Note: the PDK is modified. The flow below ran on ASAP7 with modified .lib files, in which the cells' delays, pin capacitances and power were randomly rescaled. The results are therefore not those of the original ASAP7. The other PDK files (.lef, .gds, wire RC) are unchanged.

--- src/rtl/piso_serializer.sv ---
// Parallel-in, serial-out transmitter: loads a WIDTH-bit word on valid/ready, shifts it out LSB first.
// Define PISO_PARITY_EN to append an even-parity bit after the MSB of every frame.
module piso_serializer #(
  parameter int unsigned WIDTH = 8
) (
  input  logic             clk,
  input  logic             async_reset,
  input  logic [WIDTH-1:0] din,
  input  logic             load_valid,
  output logic             load_ready,
  output logic             sout,
  output logic             sout_valid,
  output logic             frame_start,
  output logic             done
);

  localparam int unsigned CntW = $clog2(WIDTH + 1);
  localparam logic [CntW-1:0] LastCnt = CntW'(WIDTH - 1);

`ifdef PISO_PARITY_EN
  typedef enum logic [1:0] {StIdle, StShift, StParity} state_e;
`else
  typedef enum logic [1:0] {StIdle, StShift} state_e;
`endif

  state_e           state_q, state_d;
  logic [WIDTH-1:0] sreg_q, sreg_d;
  logic [CntW-1:0]  cnt_q, cnt_d;
  logic             last_data;
  logic             last_bit;
  logic             accept;

`ifdef PISO_PARITY_EN
  logic par_q, par_d;
`endif

  assign last_data = (state_q == StShift) && (cnt_q == LastCnt);

`ifdef PISO_PARITY_EN
  assign last_bit = (state_q == StParity);
`else
  assign last_bit = last_data;
`endif

  // Ready during the final bit lets the next frame follow with no idle gap.
  assign load_ready = (state_q == StIdle) || last_bit;
  assign accept     = load_valid && load_ready;

  always_comb begin
    sout        = 1'b0;
    sout_valid  = 1'b0;
    frame_start = 1'b0;
    done        = last_bit;
    unique case (state_q)
      StShift: begin
        sout        = sreg_q[0];
        sout_valid  = 1'b1;
        frame_start = (cnt_q == '0);
      end
`ifdef PISO_PARITY_EN
      StParity: begin
        sout       = par_q;
        sout_valid = 1'b1;
      end
`endif
      default: ;
    endcase
  end

  always_comb begin
    state_d = state_q;
    sreg_d  = sreg_q;
    cnt_d   = cnt_q;
`ifdef PISO_PARITY_EN
    par_d   = par_q;
`endif
    unique case (state_q)
      StShift: begin
        sreg_d = sreg_q >> 1;
        cnt_d  = cnt_q + 1'b1;
        if (last_data) begin
`ifdef PISO_PARITY_EN
          state_d = StParity;
`else
          state_d = StIdle;
`endif
        end
      end
`ifdef PISO_PARITY_EN
      StParity: state_d = StIdle;
`endif
      default: ;
    endcase
    if (accept) begin
      state_d = StShift;
      sreg_d  = din;
      cnt_d   = '0;
`ifdef PISO_PARITY_EN
      par_d   = ^din;
`endif
    end
  end

  always_ff @(posedge clk or negedge async_reset) begin
    if (!async_reset) begin
      state_q <= StIdle;
      sreg_q  <= '0;
      cnt_q   <= '0;
`ifdef PISO_PARITY_EN
      par_q   <= 1'b0;
`endif
    end else begin
      state_q <= state_d;
      sreg_q  <= sreg_d;
      cnt_q   <= cnt_d;
`ifdef PISO_PARITY_EN
      par_q   <= par_d;
`endif
    end
  end

endmodule

--- config.mk ---
export PLATFORM = asap7
export DESIGN_NAME = piso_serializer
export DESIGN_NICKNAME = d
export VERILOG_FILES = /design/src/rtl/piso_serializer.sv
export SDC_FILE = /design/constraint.sdc
export NUM_CORES = 1
export LEC_CHECK = 0
export BUFFER_PORTS_ARGS = -buffer_cell BUFx2_ASAP7_75t_R
export CAP_MARGIN = 5
export CORE_UTILIZATION = 40
export CORNER = WC
export DETAILED_ROUTE_END_ITERATION = 10
export GPL_ROUTABILITY_DRIVEN = 1
export PLACE_DENSITY = 0.71
export REMOVE_ABC_BUFFERS = 1
export SLEW_MARGIN = 20
export SYNTH_ARGS = -nofsm -noshare
export SYNTH_HDL_FRONTEND = slang
export SYNTH_SLANG_ARGS = --single-unit
export WC_NLDM_LIB_FILES = /design/modified/asap7sc7p5t_AO_RVT_SS_nldm_211120.lib /design/modified/asap7sc7p5t_INVBUF_RVT_SS_nldm_220122.lib /design/modified/asap7sc7p5t_OA_RVT_SS_nldm_211120.lib /design/modified/asap7sc7p5t_SIMPLE_RVT_SS_nldm_211120.lib /design/modified/asap7sc7p5t_SEQ_RVT_SS_nldm_220123.lib
--- constraint.sdc ---
# times in ps, capacitances in fF
create_clock -name clk -period 365 [get_ports clk]
set_input_delay 73 -clock clk [delete_from_list [all_inputs] [get_ports clk]]
set_output_delay 73 -clock clk [all_outputs]
set_load 2 [all_outputs]
--- asap7_excerpts/config.mk ---
# Some lines of asap7/config.mk
# A value set with ?= is a default, which the design's own settings replace.
export DONT_USE_CELLS          = *x1p*_ASAP7* *xp*_ASAP7*
export DONT_USE_CELLS          += SDF* ICG*
export PLACE_DENSITY ?= 0.60
export MIN_ROUTING_LAYER       ?= M2
export MIN_CLK_ROUTING_LAYER   ?= M4
export MAX_ROUTING_LAYER       ?= M7
--- asap7_excerpts/tech.lef ---
# Some lines of asap7/lef/asap7_tech_1x_201209.lef
LAYER M1
  TYPE ROUTING ;
  DIRECTION VERTICAL ;
  PITCH 0.036 ;
  WIDTH 0.018 ;
END M1
LAYER M2
  TYPE ROUTING ;
  DIRECTION HORIZONTAL ;
  WIDTH 0.018 ;
  PITCH 0.045 0.036 ;
END M2
LAYER M3
  TYPE ROUTING ;
  DIRECTION VERTICAL ;
  PITCH 0.036 ;
  WIDTH 0.018 ;
END M3
LAYER M4
  TYPE ROUTING ;
  DIRECTION HORIZONTAL ;
  PITCH 0.048 ;
  WIDTH 0.024 ;
END M4
LAYER M5
  TYPE ROUTING ;
  DIRECTION VERTICAL ;
  PITCH 0.048 ;
  WIDTH 0.024 ;
END M5
LAYER M6
  TYPE ROUTING ;
  DIRECTION HORIZONTAL ;
  PITCH 0.064 ;
  WIDTH 0.032 ;
END M6
LAYER M7
  TYPE ROUTING ;
  DIRECTION VERTICAL ;
  PITCH 0.064 ;
  WIDTH 0.032 ;
  TYPE ROUTING ;
  DIRECTION VERTICAL ;
END M7
# Some lines of asap7/lef/asap7sc7p5t_28_R_1x_220121a.lef
SITE asap7sc7p5t
  CLASS CORE ;
  SIZE 0.054 BY 0.270 ;
END asap7sc7p5t
--- asap7_excerpts/setRC.tcl ---
# Some lines of asap7/setRC.tcl
# kohm/um and fF/um, for estimates until the routed wires are extracted.
set_layer_rc -layer M2 -resistance 4.62311E-02 -capacitance 1.84542E-01
set_layer_rc -layer M3 -resistance 3.63251E-02 -capacitance 1.53955E-01
set_layer_rc -layer M4 -resistance 2.03083E-02 -capacitance 1.89434E-01
set_layer_rc -layer M5 -resistance 1.93005E-02 -capacitance 1.71593E-01
set_layer_rc -layer M6 -resistance 1.18619E-02 -capacitance 1.76146E-01
set_layer_rc -layer M7 -resistance 1.25311E-02 -capacitance 1.47030E-01
set_wire_rc -signal -resistance 3.23151E-02 -capacitance 1.73323E-01
set_wire_rc -clock -resistance 5.13971E-02 -capacitance 1.44549E-01
--- asap7_excerpts/modified/cells.lib ---
/* Modified .lib (not the original ASAP7 values) */
/* An excerpt, not the whole library; the values are the modified ones that the flow read. It holds,
   for a selection of cell families, the type with the most total area after synthesis of run 1.
   Some cells of the worst setup path after layout of run 1 are included. Some of that path's arcs
   have their delay table, with only the index points near the path's slews and loads. Where several
   tables fit an arc's edges, the slowest sets its delay; tables that set no delay on this path are
   left out. Further tables are examples, with their first few index points only. All files have the
   units and conditions of the first. Other cells, attributes and tables are omitted. */
/* /design/modified/asap7sc7p5t_AO_RVT_SS_nldm_211120.lib (modified) */
library (asap7sc7p5t_AO_RVT_SS_nldm_211120) {
  delay_model : table_lookup;
  capacitive_load_unit (1,ff);
  leakage_power_unit : "1pW";
  time_unit : "1ps";
  voltage_unit : "1V";
  input_threshold_pct_fall : 50;
  input_threshold_pct_rise : 50;
  nom_voltage : 0.63;
  output_threshold_pct_fall : 50;
  output_threshold_pct_rise : 50;
  slew_lower_threshold_pct_fall : 10;
  slew_lower_threshold_pct_rise : 10;
  slew_upper_threshold_pct_fall : 90;
  slew_upper_threshold_pct_rise : 90;
  lu_table_template (delay_template_7x7_x1) {
    variable_1 : input_net_transition;
    variable_2 : total_output_net_capacitance;
  }
  power_lut_template (power_template_7x7_x1) {
    variable_1 : input_transition_time;
    variable_2 : total_output_net_capacitance;
  }
  cell (AO21x1_ASAP7_75t_R) {
    area : 0.08748;
    leakage_power () {
      value : 1691.3;
    }
    pin (Y) {
      direction : output;
      function : "(A1 * A2) + (B)";
      timing () {
        related_pin : "B";
        timing_sense : positive_unate;
        timing_type : combinational;
        when : "(!A1 * A2)";
        cell_fall (delay_template_7x7_x1) {
          index_1 ("10, 20");
          index_2 ("0.72, 1.44, 2.88");
          values ( \
            "45.9047, 52.4211, 63.6076", \
            "49.21, 55.7427, 66.9293" \
          );
        }
      }
      internal_power () {
        related_pin : "B";
        when : "(!A1 * !A2)";
        rise_power (power_template_7x7_x1) {
          index_1 ("5, 10, 20");
          index_2 ("0.72, 1.44");
          values ( \
            "0.0858701, 0.088687", \
            "0.0833827, 0.0863087", \
            "0.0788094, 0.0813983" \
          );
        }
      }
    }
    pin (A1) {
      direction : input;
      capacitance : 0.39617;
      rise_capacitance : 0.39617;
      fall_capacitance : 0.390436;
    }
    pin (A2) {
      direction : input;
      capacitance : 0.406754;
      rise_capacitance : 0.406571;
      fall_capacitance : 0.406754;
    }
    pin (B) {
      direction : input;
      capacitance : 0.407439;
      rise_capacitance : 0.404513;
      fall_capacitance : 0.407439;
    }
  }
}
/* /design/modified/asap7sc7p5t_INVBUF_RVT_SS_nldm_220122.lib (modified) */
library (asap7sc7p5t_INVBUF_RVT_SS_nldm_211120) {
  lu_table_template (delay_template_7x7_x1) {
    variable_1 : input_net_transition;
    variable_2 : total_output_net_capacitance;
  }
  power_lut_template (power_template_7x7_x1) {
    variable_1 : input_transition_time;
    variable_2 : total_output_net_capacitance;
  }
  cell (BUFx3_ASAP7_75t_R) {
    area : 0.08748;
    pin (Y) {
      direction : output;
      function : "A";
      timing () {
        related_pin : "A";
        timing_sense : positive_unate;
        timing_type : combinational;
        cell_fall (delay_template_7x7_x1) {
          index_1 ("20, 40, 80");
          index_2 ("1.44, 2.88");
          values ( \
            "42.7227, 47.5363", \
            "52.5957, 57.3727", \
            "67.6401, 72.8753" \
          );
        }
      }
    }
    pin (A) {
      direction : input;
      capacitance : 0.423149;
      rise_capacitance : 0.423112;
      fall_capacitance : 0.423149;
    }
  }
  cell (BUFx6f_ASAP7_75t_R) {
    area : 0.1458;
    leakage_power () {
      value : 8939.18;
    }
    pin (Y) {
      direction : output;
      function : "A";
      timing () {
        related_pin : "A";
        timing_sense : positive_unate;
        timing_type : combinational;
        cell_fall (delay_template_7x7_x1) {
          index_1 ("40, 80");
          index_2 ("2.88, 5.76, 11.52");
          values ( \
            "50.6781, 55.5166, 63.4913", \
            "65.0654, 70.2677, 78.7183" \
          );
        }
      }
      internal_power () {
        related_pin : "A";
        rise_power (power_template_7x7_x1) {
          index_1 ("5, 10");
          index_2 ("2.88, 5.76");
          values ( \
            "0.574374, 0.598819", \
            "0.567648, 0.591598" \
          );
        }
      }
    }
    pin (A) {
      direction : input;
      capacitance : 0.805853;
      rise_capacitance : 0.805853;
      fall_capacitance : 0.804974;
    }
  }
  cell (INVx1_ASAP7_75t_R) {
    area : 0.04374;
    leakage_power () {
      value : 1032.45;
    }
    pin (Y) {
      direction : output;
      function : "!A";
      timing () {
        related_pin : "A";
        timing_sense : negative_unate;
        timing_type : combinational;
        cell_rise (delay_template_7x7_x1) {
          index_1 ("5, 10, 20");
          index_2 ("0.72, 1.44");
          values ( \
            "10.0354, 14.7695", \
            "11.8226, 16.5894", \
            "15.3621, 20.2291" \
          );
        }
      }
    }
    pin (A) {
      direction : input;
      capacitance : 0.590341;
      rise_capacitance : 0.590341;
      fall_capacitance : 0.589674;
    }
  }
}
/* /design/modified/asap7sc7p5t_OA_RVT_SS_nldm_211120.lib (modified) */
library (asap7sc7p5t_OA_RVT_SS_nldm_211120) {
  lu_table_template (delay_template_7x7_x1) {
    variable_1 : input_net_transition;
    variable_2 : total_output_net_capacitance;
  }
  cell (OAI21x1_ASAP7_75t_R) {
    area : 0.11664;
    leakage_power () {
      value : 2730.17;
    }
    pin (Y) {
      direction : output;
      function : "(!A1 * !A2) + (!B)";
      timing () {
        related_pin : "A1";
        timing_sense : negative_unate;
        timing_type : combinational;
        cell_rise (delay_template_7x7_x1) {
          index_1 ("5, 10");
          index_2 ("0.72, 1.44");
          values ( \
            "12.6942, 16.6222", \
            "13.8792, 17.7886" \
          );
        }
      }
    }
    pin (A1) {
      direction : input;
      capacitance : 0.740333;
      rise_capacitance : 0.740333;
      fall_capacitance : 0.733306;
    }
    pin (A2) {
      direction : input;
      capacitance : 0.629544;
      rise_capacitance : 0.629544;
      fall_capacitance : 0.628199;
    }
    pin (B) {
      direction : input;
      capacitance : 0.840643;
      rise_capacitance : 0.839981;
      fall_capacitance : 0.840643;
    }
  }
}
/* /design/modified/asap7sc7p5t_SIMPLE_RVT_SS_nldm_211120.lib (modified) */
library (asap7sc7p5t_SIMPLE_RVT_SS_nldm_211120) {
  lu_table_template (delay_template_7x7_x1) {
    variable_1 : input_net_transition;
    variable_2 : total_output_net_capacitance;
  }
  cell (AND2x2_ASAP7_75t_R) {
    area : 0.08748;
    leakage_power () {
      value : 2777.91;
    }
    pin (Y) {
      direction : output;
      function : "(A * B)";
      timing () {
        related_pin : "A";
        timing_sense : positive_unate;
        timing_type : combinational;
        cell_rise (delay_template_7x7_x1) {
          index_1 ("5, 10");
          index_2 ("1.44, 2.88");
          values ( \
            "42.4974, 51.0186", \
            "44.639, 53.156" \
          );
        }
      }
    }
    pin (A) {
      direction : input;
      capacitance : 0.438546;
      rise_capacitance : 0.438546;
      fall_capacitance : 0.428411;
    }
    pin (B) {
      direction : input;
      capacitance : 0.48058;
      rise_capacitance : 0.48009;
      fall_capacitance : 0.48058;
    }
  }
  cell (NAND2x1_ASAP7_75t_R) {
    area : 0.08748;
    leakage_power () {
      value : 1325.87;
    }
    pin (Y) {
      direction : output;
      function : "(!A) + (!B)";
      timing () {
        related_pin : "A";
        timing_sense : negative_unate;
        timing_type : combinational;
        cell_rise (delay_template_7x7_x1) {
          index_1 ("5, 10");
          index_2 ("0.72, 1.44");
          values ( \
            "21.8895, 28.8303", \
            "24.2939, 31.2943" \
          );
        }
      }
    }
    pin (A) {
      direction : input;
      capacitance : 0.934148;
      rise_capacitance : 0.934148;
      fall_capacitance : 0.901344;
    }
    pin (B) {
      direction : input;
      capacitance : 0.933688;
      rise_capacitance : 0.933596;
      fall_capacitance : 0.933688;
    }
  }
  cell (NOR2x1_ASAP7_75t_R) {
    area : 0.08748;
    leakage_power () {
      value : 1474.26;
    }
    pin (Y) {
      direction : output;
      function : "(!A * !B)";
      timing () {
        related_pin : "A";
        timing_sense : negative_unate;
        timing_type : combinational;
        cell_rise (delay_template_7x7_x1) {
          index_1 ("5, 10, 20");
          index_2 ("0.72, 1.44");
          values ( \
            "11.9924, 15.9915", \
            "13.396, 17.4248", \
            "15.8259, 19.8847" \
          );
        }
      }
    }
    pin (A) {
      direction : input;
      capacitance : 0.629937;
      rise_capacitance : 0.611772;
      fall_capacitance : 0.629937;
    }
    pin (B) {
      direction : input;
      capacitance : 0.640288;
      rise_capacitance : 0.640288;
      fall_capacitance : 0.639134;
    }
  }
  cell (OR3x1_ASAP7_75t_R) {
    area : 0.08748;
    leakage_power () {
      value : 2475.58;
    }
    pin (Y) {
      direction : output;
      function : "(A) + (B) + (C)";
      timing () {
        related_pin : "A";
        timing_sense : positive_unate;
        timing_type : combinational;
        cell_rise (delay_template_7x7_x1) {
          index_1 ("5, 10, 20");
          index_2 ("0.72, 1.44, 2.88");
          values ( \
            "18.8658, 23.6451, 32.8034", \
            "20.5761, 25.379, 34.5804", \
            "23.9869, 28.7643, 37.8611" \
          );
        }
      }
    }
    pin (A) {
      direction : input;
      capacitance : 0.532704;
      rise_capacitance : 0.532704;
      fall_capacitance : 0.531986;
    }
    pin (B) {
      direction : input;
      capacitance : 0.495576;
      rise_capacitance : 0.48918;
      fall_capacitance : 0.495576;
    }
    pin (C) {
      direction : input;
      capacitance : 0.496081;
      rise_capacitance : 0.487415;
      fall_capacitance : 0.496081;
    }
  }
  cell (TIEHIx1_ASAP7_75t_R) {
    area : 0.04374;
    leakage_power () {
      value : 1.26394;
    }
    pin (H) {
      direction : output;
      function : "1";
    }
  }
}
/* /design/modified/asap7sc7p5t_SEQ_RVT_SS_nldm_220123.lib (modified) */
library (asap7sc7p5t_SEQ_RVT_SS_nldm_220123) {
  lu_table_template (delay_template_7x7) {
    variable_1 : input_net_transition;
    variable_2 : total_output_net_capacitance;
  }
  power_lut_template (passive_power_template_7x1) {
    variable_1 : input_transition_time;
  }
  cell (DFFASRHQNx1_ASAP7_75t_R) {
    area : 0.37908;
    leakage_power () {
      value : 5486.01;
    }
    pin (QN) {
      direction : output;
      function : "IQN";
      timing () {
        related_pin : "CLK";
        timing_sense : non_unate;
        timing_type : rising_edge;
        cell_fall (delay_template_7x7) {
          index_1 ("20, 40, 80, 160");
          index_2 ("0.72, 1.44, 2.88, 5.76");
          values ( \
            "82.4438, 91.4205, 105.056, 124.779", \
            "89.0729, 98.0486, 111.693, 131.403", \
            "99.648, 108.659, 122.304, 142.034", \
            "114.701, 123.697, 137.338, 157.07" \
          );
        }
      }
    }
    pin (CLK) {
      direction : input;
      capacitance : 0.290768;
      rise_capacitance : 0.290768;
      fall_capacitance : 0.290375;
      internal_power () {
        when : "(!D * !RESETN * !SETN * !QN)";
        rise_power (passive_power_template_7x1) {
          index_1 ("5, 10, 20");
          values ( \
            "0.271703, 0.269691, 0.266504" \
          );
        }
      }
    }
    pin (D) {
      direction : input;
      capacitance : 0.353633;
      rise_capacitance : 0.353633;
      fall_capacitance : 0.349534;
    }
    pin (RESETN) {
      direction : input;
      capacitance : 0.471697;
      rise_capacitance : 0.471697;
      fall_capacitance : 0.469714;
    }
    pin (SETN) {
      direction : input;
      capacitance : 0.687695;
      rise_capacitance : 0.687695;
      fall_capacitance : 0.687353;
    }
    ff (IQN,IQNN) {
      clear : "!SETN";
      clocked_on : "CLK";
      next_state : "!D";
      preset : "!RESETN";
    }
  }
}
(results with the modified .lib)
Word-level counts from Yosys, hierarchy flattened --
Index checks and enable logic that the tools add are counted.
Storage, ports and cells: memories 0, bits of input ports 11, register bits 14, word-level logic and storage cells 24, bits in writable memories 0, output and inout port bits 5, latch bits 0, memory bits (read-only) 0
Cells by class: bitwise operators 0, equality and inequality tests 2, muxes and demuxes 10, order comparisons 0, reductions and logical operators 8, shift operators 0, divide/modulo/power cells 0, add/subtract/negate cells 1, multiply operators 0
Operators with widths (count):
- $mux W8 | 2
- $mux W4 | 2
- $mux W2 | 3
- $add A4 B1 Y4 const B | 1
- $eq A4 B3 Y1 const B | 1
- $logic_not A4 Y1 | 1
- $reduce_bool A2 Y1 | 2
- $mux W1 | 3
- $eq A2 B1 Y1 const B | 1
- $logic_and A1 B1 Y1 | 2
- $logic_not A2 Y1 | 1
- $reduce_and A2 Y1 | 1
- $logic_or A1 B1 Y1 | 1

Logic depth before layout (Yosys ltp) --
Gate-level depths: netlist of run 1.
word-level depth 6, depth in mapped cells 6, depth with buffers taken out 4

Worst setup path before layout of run 1 --
Ideal clock, no wire load.
path type register -> register, from reg cnt_q[0], to reg sreg_q[2], buffers on the path 2, setup time 32.1 ps, period minus slack after synthesis 380.5 ps, path slack -15.5 ps, data required time 332.9 ps, data arrival time 348.4 ps, stages on the path, launching flop included 7, cells stage by stage DFFASRHQNx1 BUFx6f NOR3x2 AND3x4 AO22x1 AO21x1 BUFx6f
Between the ends: longest elaborated chain between the ends 5
RTL lines:
- start, declared | RTL line 28 | logic [CntW-1:0] cnt_q, cnt_d;
- start signal, assigned | RTL line 115 | cnt_q <= cnt_d;
- $eq A4 B3 Y1 (*) | RTL line 37 | assign last_data = (state_q == StShift) && (cnt_q == LastCnt);
- $logic_and A1 B1 Y1 (*) | RTL line 37
- $logic_or A1 B1 Y1 (*) | RTL line 46 | assign load_ready = (state_q == StIdle) || last_bit;
- $logic_and A1 B1 Y1 (*) | RTL line 47 | assign accept = load_valid && load_ready;
- $mux W8 or $reduce_bool A2 Y1 (tied branches)
- end signal, assigned | RTL line 114 | sreg_q <= sreg_d;
- end, declared | RTL line 27 | logic [WIDTH-1:0] sreg_q, sreg_d;
Every way passes the cells marked *; elsewhere a longest branch is shown, timed or not. A chain may end at the register's enable or synchronous reset.

Worst setup path after layout of run 1 --
from reg state_q[0], to out load_ready
Between the ends: longest elaborated chain between the ends 3
RTL lines:
- start, declared | RTL line 26 | state_e state_q, state_d;
- start signal, assigned | RTL line 106 | state_q <= StIdle;
- start signal, assigned | RTL line 113 | state_q <= state_d;
- $eq A2 B1 Y1 | RTL line 37
- $logic_and A1 B1 Y1 | RTL line 37
- $logic_or A1 B1 Y1 (*) | RTL line 46
- end, declared | RTL line 10 | output logic load_ready,
Marked as above.

Cells and area after synthesis of run 1, for the excerpt's cell types --
Instances and area:
- DFFASRHQNx1 | count 13, area 4.928 um^2
- AO21x1 | count 19, area 1.662 um^2
- BUFx6f | count 6, area 0.875 um^2
- AND2x2 | count 7, area 0.612 um^2
- NAND2x1 | count 5, area 0.437 um^2
- INVx1 | count 8, area 0.350 um^2
- NOR2x1 | count 4, area 0.350 um^2
- BUFx3 | count 3, area 0.262 um^2
- OAI21x1 | count 2, area 0.233 um^2
- OR3x1 | count 2, area 0.175 um^2
- TIEHIx1 | count 1, area 0.044 um^2
- types not in the excerpt (11) | count 23, area 2.843 um^2
- all cells | count 93, area 12.772 um^2

Cell delays on the worst setup path of the routed design of run 1 --
With extracted wires. A load is pins plus wire; the timer also models wire resistance, so a delay can differ from the table's value at that load.
Launch: path type register -> output, launch clock arrival 81.9 ps
Arc by arc:
- DFFASRHQNx1 | arc CLK to QN, transitions rise to fall, input wire delay 0.0 ps, slew at the input 41.9 ps, fanout 2, load 2.04 fF, cell delay 104.2 ps, arrival at the output 186.1 ps
- BUFx6f | arc A to Y, transitions fall to fall, input wire delay 0.2 ps, slew at the input 50.0 ps, fanout 2, load 2.23 fF, cell delay 53.1 ps, arrival at the output 239.4 ps
- AO21x1 | arc B to Y, transitions fall to fall, input wire delay 0.1 ps, slew at the input 17.5 ps, fanout 2, load 1.59 fF, cell delay 56.0 ps, arrival at the output 295.5 ps
- BUFx3 | arc A to Y, transitions fall to fall, input wire delay 0.1 ps, slew at the input 35.5 ps, fanout 1, load 2.18 fF, cell delay 52.7 ps, arrival at the output 348.3 ps
End of the path: data arrival time 348.6 ps, data required time 292.0 ps, path slack -56.6 ps

(results with the modified .lib)
==> impl_metrics.json, run 1 <==
{
  "status": "complete, but fails checks",
  "violations": "setup timing",
  "vias": 867,
  "cts_tree": "done",
  "post_layout_nonfiller_instances": 161,
  "totalPowerFinal_mw": 0.196,
  "critPathRequiredTime_ps": 292,
  "syn_to_final_growth_pct": 29.3,
  "power.leakage_nw": 284,
  "wl_m4_um": 10,
  "yosysWarnings": 1,
  "grt_pass1_wl_um": 361,
  "crit_buf_inv": 2,
  "slew_headroom_pct": 70.0,
  "dpl.hpwl_um": 159,
  "ir_worst_vdd_mv": 5.43,
  "fillers": 160,
  "path_cells": "BUFx6f -> AO21x1 -> BUFx3",
  "fin_crit_ps": 422,
  "clk_path_buf_depth": 2,
  "synthCells": 93,
  "path_max_fanout": 2,
  "cp_top_family": "buffers and inverters",
  "clockRootBuffer": "BUFx2",
  "wl_per_cell_um": 1.34,
  "rsz0062_at_grt": "yes",
  "grt_pass1_vias": 872,
  "hold_viol_final": 0,
  "syn-cell-area_um2": 12.8,
  "initial_core_util_pct": 42.1,
  "fp.dieH_um": 7.65,
  "ios": 16,
  "drv_slew": 0,
  "ys_ff_latch": 13,
  "cpPeakStageDelay_ps": 104,
  "startpoint": "state_q[0]$_DFFE_PN0P_",
  "crit_slowest_cell": "DFFASRHQNx1",
  "synth-simple-area-share_pct": 18.7,
  "finish.utilization_pct": 54.5,
  "cts_buffers": 3,
  "timing.rr.end": "sreg_q[4]$_DFFE_PN0P_",
  "ys_types": 22,
  "core_area_um2": 30.3,
  "max_freq_ghz": 2.37,
  "synth_adder_area_share_pct": 0,
  "drt_iter0_drc": 30,
  "synthTopCellsByArea": "DFFASRHQNx1 39%, AO21x1 13%, AO22x1 8.2%, BUFx6f 6.8%, AND2x2 4.8%",
  "clkTransAtPathRegs_ps": 42,
  "reg2regPathDepth": 5,
  "remaining_drc_errors": 0,
  "finalSetupTns_ps": -248,
  "rr_startpoint": "cnt_q[1]$_DFFE_PN0P_",
  "final_nets": 133,
  "start_kind": "flip-flop",
  "gp_congestion": 0.457,
  "yosysSeqAreaShare_pct": 38.6,
  "dp.cells": 149,
  "insertion_delay_ps": 82,
  "fin_worst_skew_ps": 4.27,
  "final_antenna_net_count": 0,
  "die_w_um": 7.65,
  "synth_comb_area_leader": "compound AO/OA/AOI/OAI gates",
  "hp-class": "input pin to async pin",
  "clock-sinks": 13,
  "synth_top_area_share_pct": 38.6,
  "power_density_mw_per_mm2": 11800,
  "worstSetupPathType": "flip-flop to primary output",
  "synth_xor_area_share_pct": 0,
  "worstMarginPinSlew_ps": 96.1,
  "die_area_um2": 58.5,
  "route.layer.m2.wl_um": 81,
  "overflow": 0,
  "drive_gt1_share_pct": 39.7,
  "fin_crit_sh_pct": 116,
  "routed_wl_um": 216,
  "yosysTopAreaCell": "DFFASRHQNx1",
  "antenna_cells": 0,
  "drtPass1Iterations": 2,
  "critPathArrivalTime_ps": 349,
  "crit_end": "load_ready",
  "synth-compound-area-share_pct": 24.0,
  "ff2ff_setup_slack_ps": -12,
  "pre_cts_ws_ps": -3.19,
  "viasPerCell": 5.39,
  "io_buffers": 15,
  "setup_slack_ps": -56.6,
  "cp.depth": 3,
  "setup_viol": 11,
  "h-tree-depth": 1,
  "end_kind": "primary output",
  "grt_max_degree": 15,
  "drv_cap": 0,
  "grtUsageTotal_pct": 4.78,
  "rows": 20,
  "dr_wl_m3_um": 108,
  "syn_avg_cell_area_um2": 0.137
}
[cells by family after synthesis]
logic type / after synthesis
compound gates: 30
flops: 13
buf+inv: 26
other cells: 1
simple gates: 23
[flip-flops by register name (all words and copies together) (netlist names)]
register and count:
state_q 1, cnt_q 4, sreg_q 8
[power breakdown]
group	switching [mW]	internal, mW	total (mW)
combinational	0.0321	0.0738	0.106
sequential	0.00988	0.0589	0.0688
clock	0.00820	0.0125	0.0207
total	0.0502	0.145	0.196
[stage by stage]
stage                     hold WS, ps  cell area (um^2)
final                            33.4              16.5
after global routing             31.1              16.5
after CTS                       0.199              15.6
after detailed placement         99.6              14.4
after global placement           98.7              14.4
after floorplan                  45.9              11.4
[worst min path at each step]
stage | startpoint | to | slack (ps) | cells past startpoint
after global placement | async_reset | cnt_q[2]$_DFFE_PN0P_ | 99 | 1
after floorplan | async_reset | cnt_q[0]$_DFFE_PN0P_ | 46 | 0
after detailed placement | async_reset | cnt_q[1]$_DFFE_PN0P_ | 100 | 1
after CTS | async_reset | cnt_q[1]$_DFFE_PN0P_ | 0.2 | 1
after global routing | async_reset | cnt_q[0]$_DFFE_PN0P_ | 31 | 2
final | async_reset | cnt_q[0]$_DFFE_PN0P_ | 33 | 2
[cell type report]
type / instances / area, um^2 / area share, %
Sequential cell: 13 / 4.93 / 29.8
Tie cell: 13 / 0.569 / 3.44
Timing Repair Buffer: 28 / 3.34 / 20.2
Multi-Input combinational cell: 53 / 5.76 / 34.9
Inverter: 10 / 0.467 / 2.82
Clock buffer: 4 / 0.292 / 1.77
Tap cell: 40 / 1.17 / 7.06
[synthesized netlist by cell type (all sizes together)]
master,instances
AO21,19
OR4,1
AND3,2
AO22,8
AOI21,1
AND5,1
NAND2,5
NOR3,1
BUF,16
TIEHI,1
OAI21,2
INV,10
DFFASRHQN,13
OR3,2
NOR2,4
AND2,7
[cells in the final DEF, fill, tap and decap left out, drive strengths merged, types with 2 or more instances in the layout]
cell type / n
TIEHI: 13
AND3: 2
OAI21: 2
OR3: 2
AO22: 8
INV: 10
AO21: 19
DFFASRHQN: 13
NAND2: 5
NOR2: 4
AND2: 7
BUF: 32
[metal layers]
layer	GRT usage, %	part of all wire (%)
M2	10.1	38
M3	9.38	50
M4	0.919	4.6
M5	3.10	7.4
M6	0	0
M7	0	0
[timing repair]
item | CTS | global route
setup endpoints to repair | 5 | 5
resized for setup | 11 | 4
pin swaps | 0 | 6
hold buffers | 0 | 1
setup buffers | 4 | 5
endpoints found under the hold margin | 0 | 13
Note: power is estimated with default switching activity, not from simulation.
==> run 2: changes to the inputs <==
--- a/config.mk
+++ b/config.mk
@@ -9,6 +9,7 @@
 export CAP_MARGIN = 5
 export CORE_UTILIZATION = 40
 export CORNER = WC
+export CTS_BUF_LIST = BUFx8_ASAP7_75t_R
 export DETAILED_ROUTE_END_ITERATION = 10
 export GPL_ROUTABILITY_DRIVEN = 1
 export PLACE_DENSITY = 0.71
(results with the modified .lib)
==> impl_metrics.json, run 2 (synthesis gave the netlist of run 1 again) <==
{
  "reg_top3": "sreg_q x8, cnt_q x4, state_q x1",
  "dp.cells": 149,
  "violations": "setup timing",
  "fin_worst_skew_ps": 2.20,
  "crit_slowest_cell": "DFFASRHQNx1",
  "grtUsageTotal_pct": 4.97,
  "slew_headroom_pct": 70.0,
  "grt_pass1_wl_um": 371,
  "finish.utilization_pct": 55.6,
  "grt_pass1_vias": 862,
  "cp.depth": 3,
  "cts_buffers": 3,
  "ios": 16,
  "remaining_drc_errors": 0,
  "clock-sinks": 13,
  "gp_congestion": 0.457,
  "holdWs_ps": 0.924,
  "drv_cap": 0,
  "io_buffers": 15,
  "stdcell_area_um2": 16.9,
  "rows": 20,
  "final_antenna_net_count": 0,
  "layout_commonest_cell": "AO21x1",
  "end_kind": "primary output",
  "hold_viol_final": 0,
  "hp-class": "input pin to async pin",
  "ir_worst_vdd_mv": 6.73,
  "syn_to_final_growth_pct": 32.0,
  "timing.rr.end": "sreg_q[4]$_DFFE_PN0P_",
  "power_density_mw_per_mm2": 13500,
  "fp.dieH_um": 7.65,
  "largest_reg_flops": 8,
  "die_w_um": 7.65,
  "core_area_um2": 30.3,
  "drt_iter0_drc": 27,
  "post_layout_nonfiller_instances": 160,
  "fillers": 152,
  "crit_end": "load_ready",
  "totalPowerFinal_mw": 0.227,
  "critPathRequiredTime_ps": 292,
  "overflow": 0,
  "dpl.hpwl_um": 159,
  "routed_wl_um": 231,
  "path_cells": "BUFx6f -> AO21x1 -> BUFx3",
  "wl_per_cell_um": 1.44,
  "clk_path_buf_depth": 2,
  "rsz0062_at_grt": "yes",
  "drtPass1Iterations": 2,
  "start_kind": "flip-flop",
  "ff2ff_setup_slack_ps": -10,
  "initial_core_util_pct": 42.1,
  "top_register": "sreg_q",
  "final_cell_mix": "19 x AO21x1, 15 x BUFx6f, 13 x DFFASRHQNx1, 13 x TIEHIx1, 10 x BUFx2",
  "power.leakage_nw": 297,
  "worstMarginPinSlew_ps": 96.1,
  "final_nets": 132,
  "fin_crit_sh_pct": 115,
  "path_max_fanout": 2,
  "crit_buf_inv": 2,
  "cpPeakStageDelay_ps": 98,
  "reg2regPathDepth": 5,
  "setup_slack_ps": -55.8,
  "h-tree-depth": 1,
  "drv_slew": 0,
  "status": "complete, but fails checks",
  "antenna_cells": 0,
  "max_freq_ghz": 2.38,
  "setup_viol": 12,
  "worstSetupPathType": "flip-flop to primary output",
  "cp_top_family": "buffers and inverters",
  "cts_tree": "done",
  "vias": 875,
  "critPathArrivalTime_ps": 348,
  "drive_gt1_share_pct": 39.2,
  "clockRootBuffer": "BUFx8",
  "clkTransAtPathRegs_ps": 24,
  "grt_max_degree": 15,
  "dpl-instance-area_um2": 14.4,
  "startpoint": "state_q[0]$_DFFE_PN0P_",
  "fin_crit_ps": 421,
  "rr_startpoint": "cnt_q[1]$_DFFE_PN0P_",
  "viasPerCell": 5.47,
  "die_area_um2": 58.5,
  "insertion_delay_ps": 87
}
run 2: cell count changes in the layout (fill, tap and decap cells not counted):
cell,before,now
BUFx2,15,10
BUFx8,0,4
run 2: layout make-up:
cell class              instances  area (um^2)  share of cell area (%)
repair buffers                 27         3.27                    19.4
multi-input cells              53         5.76                    34.2
flip-flops and latches         13         4.93                    29.2
tie cells                      13        0.569                    3.37
inverters                      10        0.467                    2.77
well taps                      40         1.17                    6.92
clock buffers                   4        0.700                    4.15
run 2: worst register-to-register path, stage delays in order, from the launching register on:
cell	delay [ps]
DFFASRHQNx1	113
NOR3x2	28
BUFx6f	42
AND3x4	69
AO22x1	61
AO21x1	36
run 2: worst min-delay path by stage:
stage,end,slack (ps),cells past startpoint
floorplan,cnt_q[0]$_DFFE_PN0P_,46,0
global placement,cnt_q[2]$_DFFE_PN0P_,99,1
detailed placement,cnt_q[1]$_DFFE_PN0P_,100,1
CTS,cnt_q[1]$_DFFE_PN0P_,2,1
global route,cnt_q[0]$_DFFE_PN0P_,3,1
finish,cnt_q[0]$_DFFE_PN0P_,0.9,1
run 2: layer usage:
metal	GRT usage (%)	routed length [um]
M2	10.0	82
M5	3.10	16
M3	10.1	121
M4	1.13	10
M7	0	0
M6	0	0
run 2: where the power goes:
group	switching (mW)	leakage, nW	internal, mW	total (mW)
Combinational	0.0326	238	0.0736	0.106
Sequential	0.0103	38.3	0.0592	0.0695
Clock	0.00903	20.9	0.0421	0.0511
Total	0.0519	297	0.175	0.227
run 2: what timing repair did:
action	in CTS	in global routing
hold buffers	0	0
hold endpoints to repair	0	0
setup endpoints to repair	5	5
pin swaps	0	7
gates resized for setup	11	4
setup buffers	3	6
cloned	0	0
run 2: through the flow:
| stage | TNS [ps] | setup WS [ps] |
|---|---|---|
| floorplan | -2.24 | -2.24 |
| global placement | 0 | 1.02 |
| detailed placement | -9.50 | -3.19 |
| CTS | -205 | -61.0 |
| global route | -345 | -63.0 |
| finish | -242 | -55.8 |
==> run 3: changes to the inputs <==
--- a/config.mk
+++ b/config.mk
@@ -7,6 +7,7 @@
 export LEC_CHECK = 0
 export BUFFER_PORTS_ARGS = -buffer_cell BUFx2_ASAP7_75t_R
 export CAP_MARGIN = 5
+export CORE_ASPECT_RATIO = 1.1
 export CORE_UTILIZATION = 40
 export CORNER = WC
 export CTS_BUF_LIST = BUFx8_ASAP7_75t_R
==> constraint.sdc (replaced) <==
# times in ps, capacitances in fF
create_clock -name clk -period 365 [get_ports clk]
set_input_delay 54.75 -clock clk [delete_from_list [all_inputs] [get_ports clk]]
set_output_delay 54.75 -clock clk [all_outputs]
set_load 2 [all_outputs]
(results with the modified .lib)
==> impl_metrics.json, run 3 (synthesis gave the netlist of run 1 again) <==
{
  "status": "complete, but fails checks",
  "violations": "setup timing",
  "critPathArrivalTime_ps": 361,
  "wl_m4_um": 23,
  "p_seq_share_pct": 31.4,
  "drive_gt1_share_pct": 37.0,
  "clk_path_buf_depth": 2,
  "switching_share_pct": 22.8,
  "ir_worst_vdd_mv": 5.38,
  "setup_viol": 4,
  "fin_crit_sh_pct": 114,
  "timing.rr.end": "cnt_q[2]$_DFFE_PN0P_",
  "insertion_delay_ps": 86,
  "initial_core_util_pct": 42.1,
  "power.share.combinational_pct": 45.4,
  "start_kind": "flip-flop",
  "holdWs_ps": 16.3,
  "setup_slack_ps": -50.6,
  "cpPeakStageDelay_ps": 98,
  "clkTransAtPathRegs_ps": 24,
  "ff2ff_setup_slack_ps": 8,
  "final_antenna_net_count": 0,
  "path_cells": "INVx2 -> AND5x1 -> BUFx3",
  "worstMarginPinSlew_ps": 94.7,
  "cts_tree": "done",
  "h-tree-depth": 1,
  "dr_wl_m3_um": 113,
  "rr_startpoint": "state_q[0]$_DFFE_PN0P_",
  "final_nets": 131,
  "die_w_um": 7.39,
  "die_area_um2": 58.5,
  "antenna_cells": 0,
  "dpl-instance-area_um2": 14.0,
  "end_kind": "primary output",
  "hold_viol_final": 0,
  "path_max_fanout": 4,
  "io_buffers": 15,
  "overflow": 0,
  "power_switching_mw": 0.0502,
  "cts_buffers": 3,
  "finish.utilization_pct": 54.3,
  "routed_wl_um": 225,
  "vias": 850,
  "final_cell_mix": "19 x AO21x1, 13 x DFFASRHQNx1, 13 x TIEHIx1",
  "drtPass1Iterations": 2,
  "fin_crit_ps": 416,
  "clock-sinks": 13,
  "layout_commonest_cell": "AO21x1",
  "finalSetupTns_ps": -138,
  "dpl.hpwl_um": 154,
  "syn_to_final_growth_pct": 28.8,
  "grt_pass1_wl_um": 372,
  "route.layer.m2.wl_um": 81,
  "critPathRequiredTime_ps": 310,
  "reg2regPathDepth": 6,
  "hp-class": "input pin to async pin",
  "gp_congestion": 0.483,
  "top_register": "sreg_q",
  "wl_per_cell_um": 1.40,
  "crit_slowest_cell": "DFFASRHQNx1",
  "grt_pass1_vias": 870,
  "fp.dieH_um": 7.93,
  "grtUsageTotal_pct": 5.10,
  "rsz0062_at_grt": "yes",
  "internal_power_mw": 0.170,
  "slew_headroom_pct": 70.4,
  "ios": 16,
  "stdcell_area_um2": 16.4,
  "max_freq_ghz": 2.41,
  "reg_top3": "sreg_q x8, cnt_q x4, state_q x1",
  "largest_reg_flops": 8,
  "worstSetupPathType": "flip-flop to primary output",
  "drv_slew": 0,
  "drt_iter0_drc": 15,
  "power_density_mw_per_mm2": 13400,
  "power.leakage_nw": 285,
  "grt_max_degree": 15,
  "rows": 21,
  "drv_cap": 0,
  "viasPerCell": 5.28,
  "remaining_drc_errors": 0,
  "clockRootBuffer": "BUFx8",
  "fin_worst_skew_ps": 1.89,
  "core_area_um2": 30.3,
  "p_clk_share_pct": 23.2
}
-- run 3: worst max path at each step --
stage,cells past startpoint,start,slack [ps],end
after CTS,3,state_q[0]$_DFFE_PN0P_,-49,frame_start
after global routing,3,state_q[0]$_DFFE_PN0P_,-58,frame_start
after detailed placement,5,load_valid,10,sreg_q[6]$_DFFE_PN0P_
final,3,state_q[0]$_DFFE_PN0P_,-51,frame_start
after global placement,5,load_valid,15,sreg_q[6]$_DFFE_PN0P_
after floorplan,2,state_q[0]$_DFFE_PN0P_,16,frame_start
-- run 3: metal layers --
metal / vias to the layer above / part of all wire [%] / global-route usage, %
M6: 0 / 0 / 0
M7: - / 0 / 0
M3: 44 / 50 / 10.4
M2: 460 / 36 / 10.6
M1: 337 / - / -
M4: 9 / 10 / 2.09
M5: 0 / 3.1 / 1.87
-- run 3: timing repair --
action / 4_1_cts / 5_1_grt
pin swaps: 0 / 1
hold buffers: 1 / 0
resized for setup: 8 / 4
endpoints found under the setup margin: 3 / 5
setup buffers: 5 / 4
endpoints found under the hold margin: 13 / 0
-- run 3: through the flow --
stage / power [mW] / worst slack [ps] / instances
3_5_place_dp: 0.139 / 10.3 / 148
6_report: 0.220 / -50.6 / 161
4_1_cts: 0.213 / -48.8 / 158
3_3_place_gp: 0.138 / 15.4 / 148
2_1_floorplan: 0.117 / 16.0 / 89
5_1_grt: 0.227 / -58.4 / 161
-- run 3: power by group through the flow --
stage | clock, mW | combinational [mW] | sequential [mW]
2_1_floorplan | 0 | 0.0454 | 0.0720
3_3_place_gp | 0 | 0.0672 | 0.0704
3_5_place_dp | 0 | 0.0680 | 0.0705
4_1_cts | 0.0515 | 0.0926 | 0.0691
5_1_grt | 0.0524 | 0.105 | 0.0701
6_report | 0.0511 | 0.100 | 0.0692
-- run 3: layout make-up --
class | instances | area, um^2
Sequential cell | 13 | 4.93
Fill cell | 172 | 13.9
Timing Repair Buffer | 26 | 2.99
Multi-Input combinational cell | 53 | 5.57
Inverter | 10 | 0.467
Tap cell | 42 | 1.22
Clock buffer | 4 | 0.700
Tie cell | 13 | 0.569
-- run 3: critical path: cells and delay by family (launching register included) --
family	cells	cell delay (ps)
buf+inv	2	79
simple gates	1	96
flops	1	98
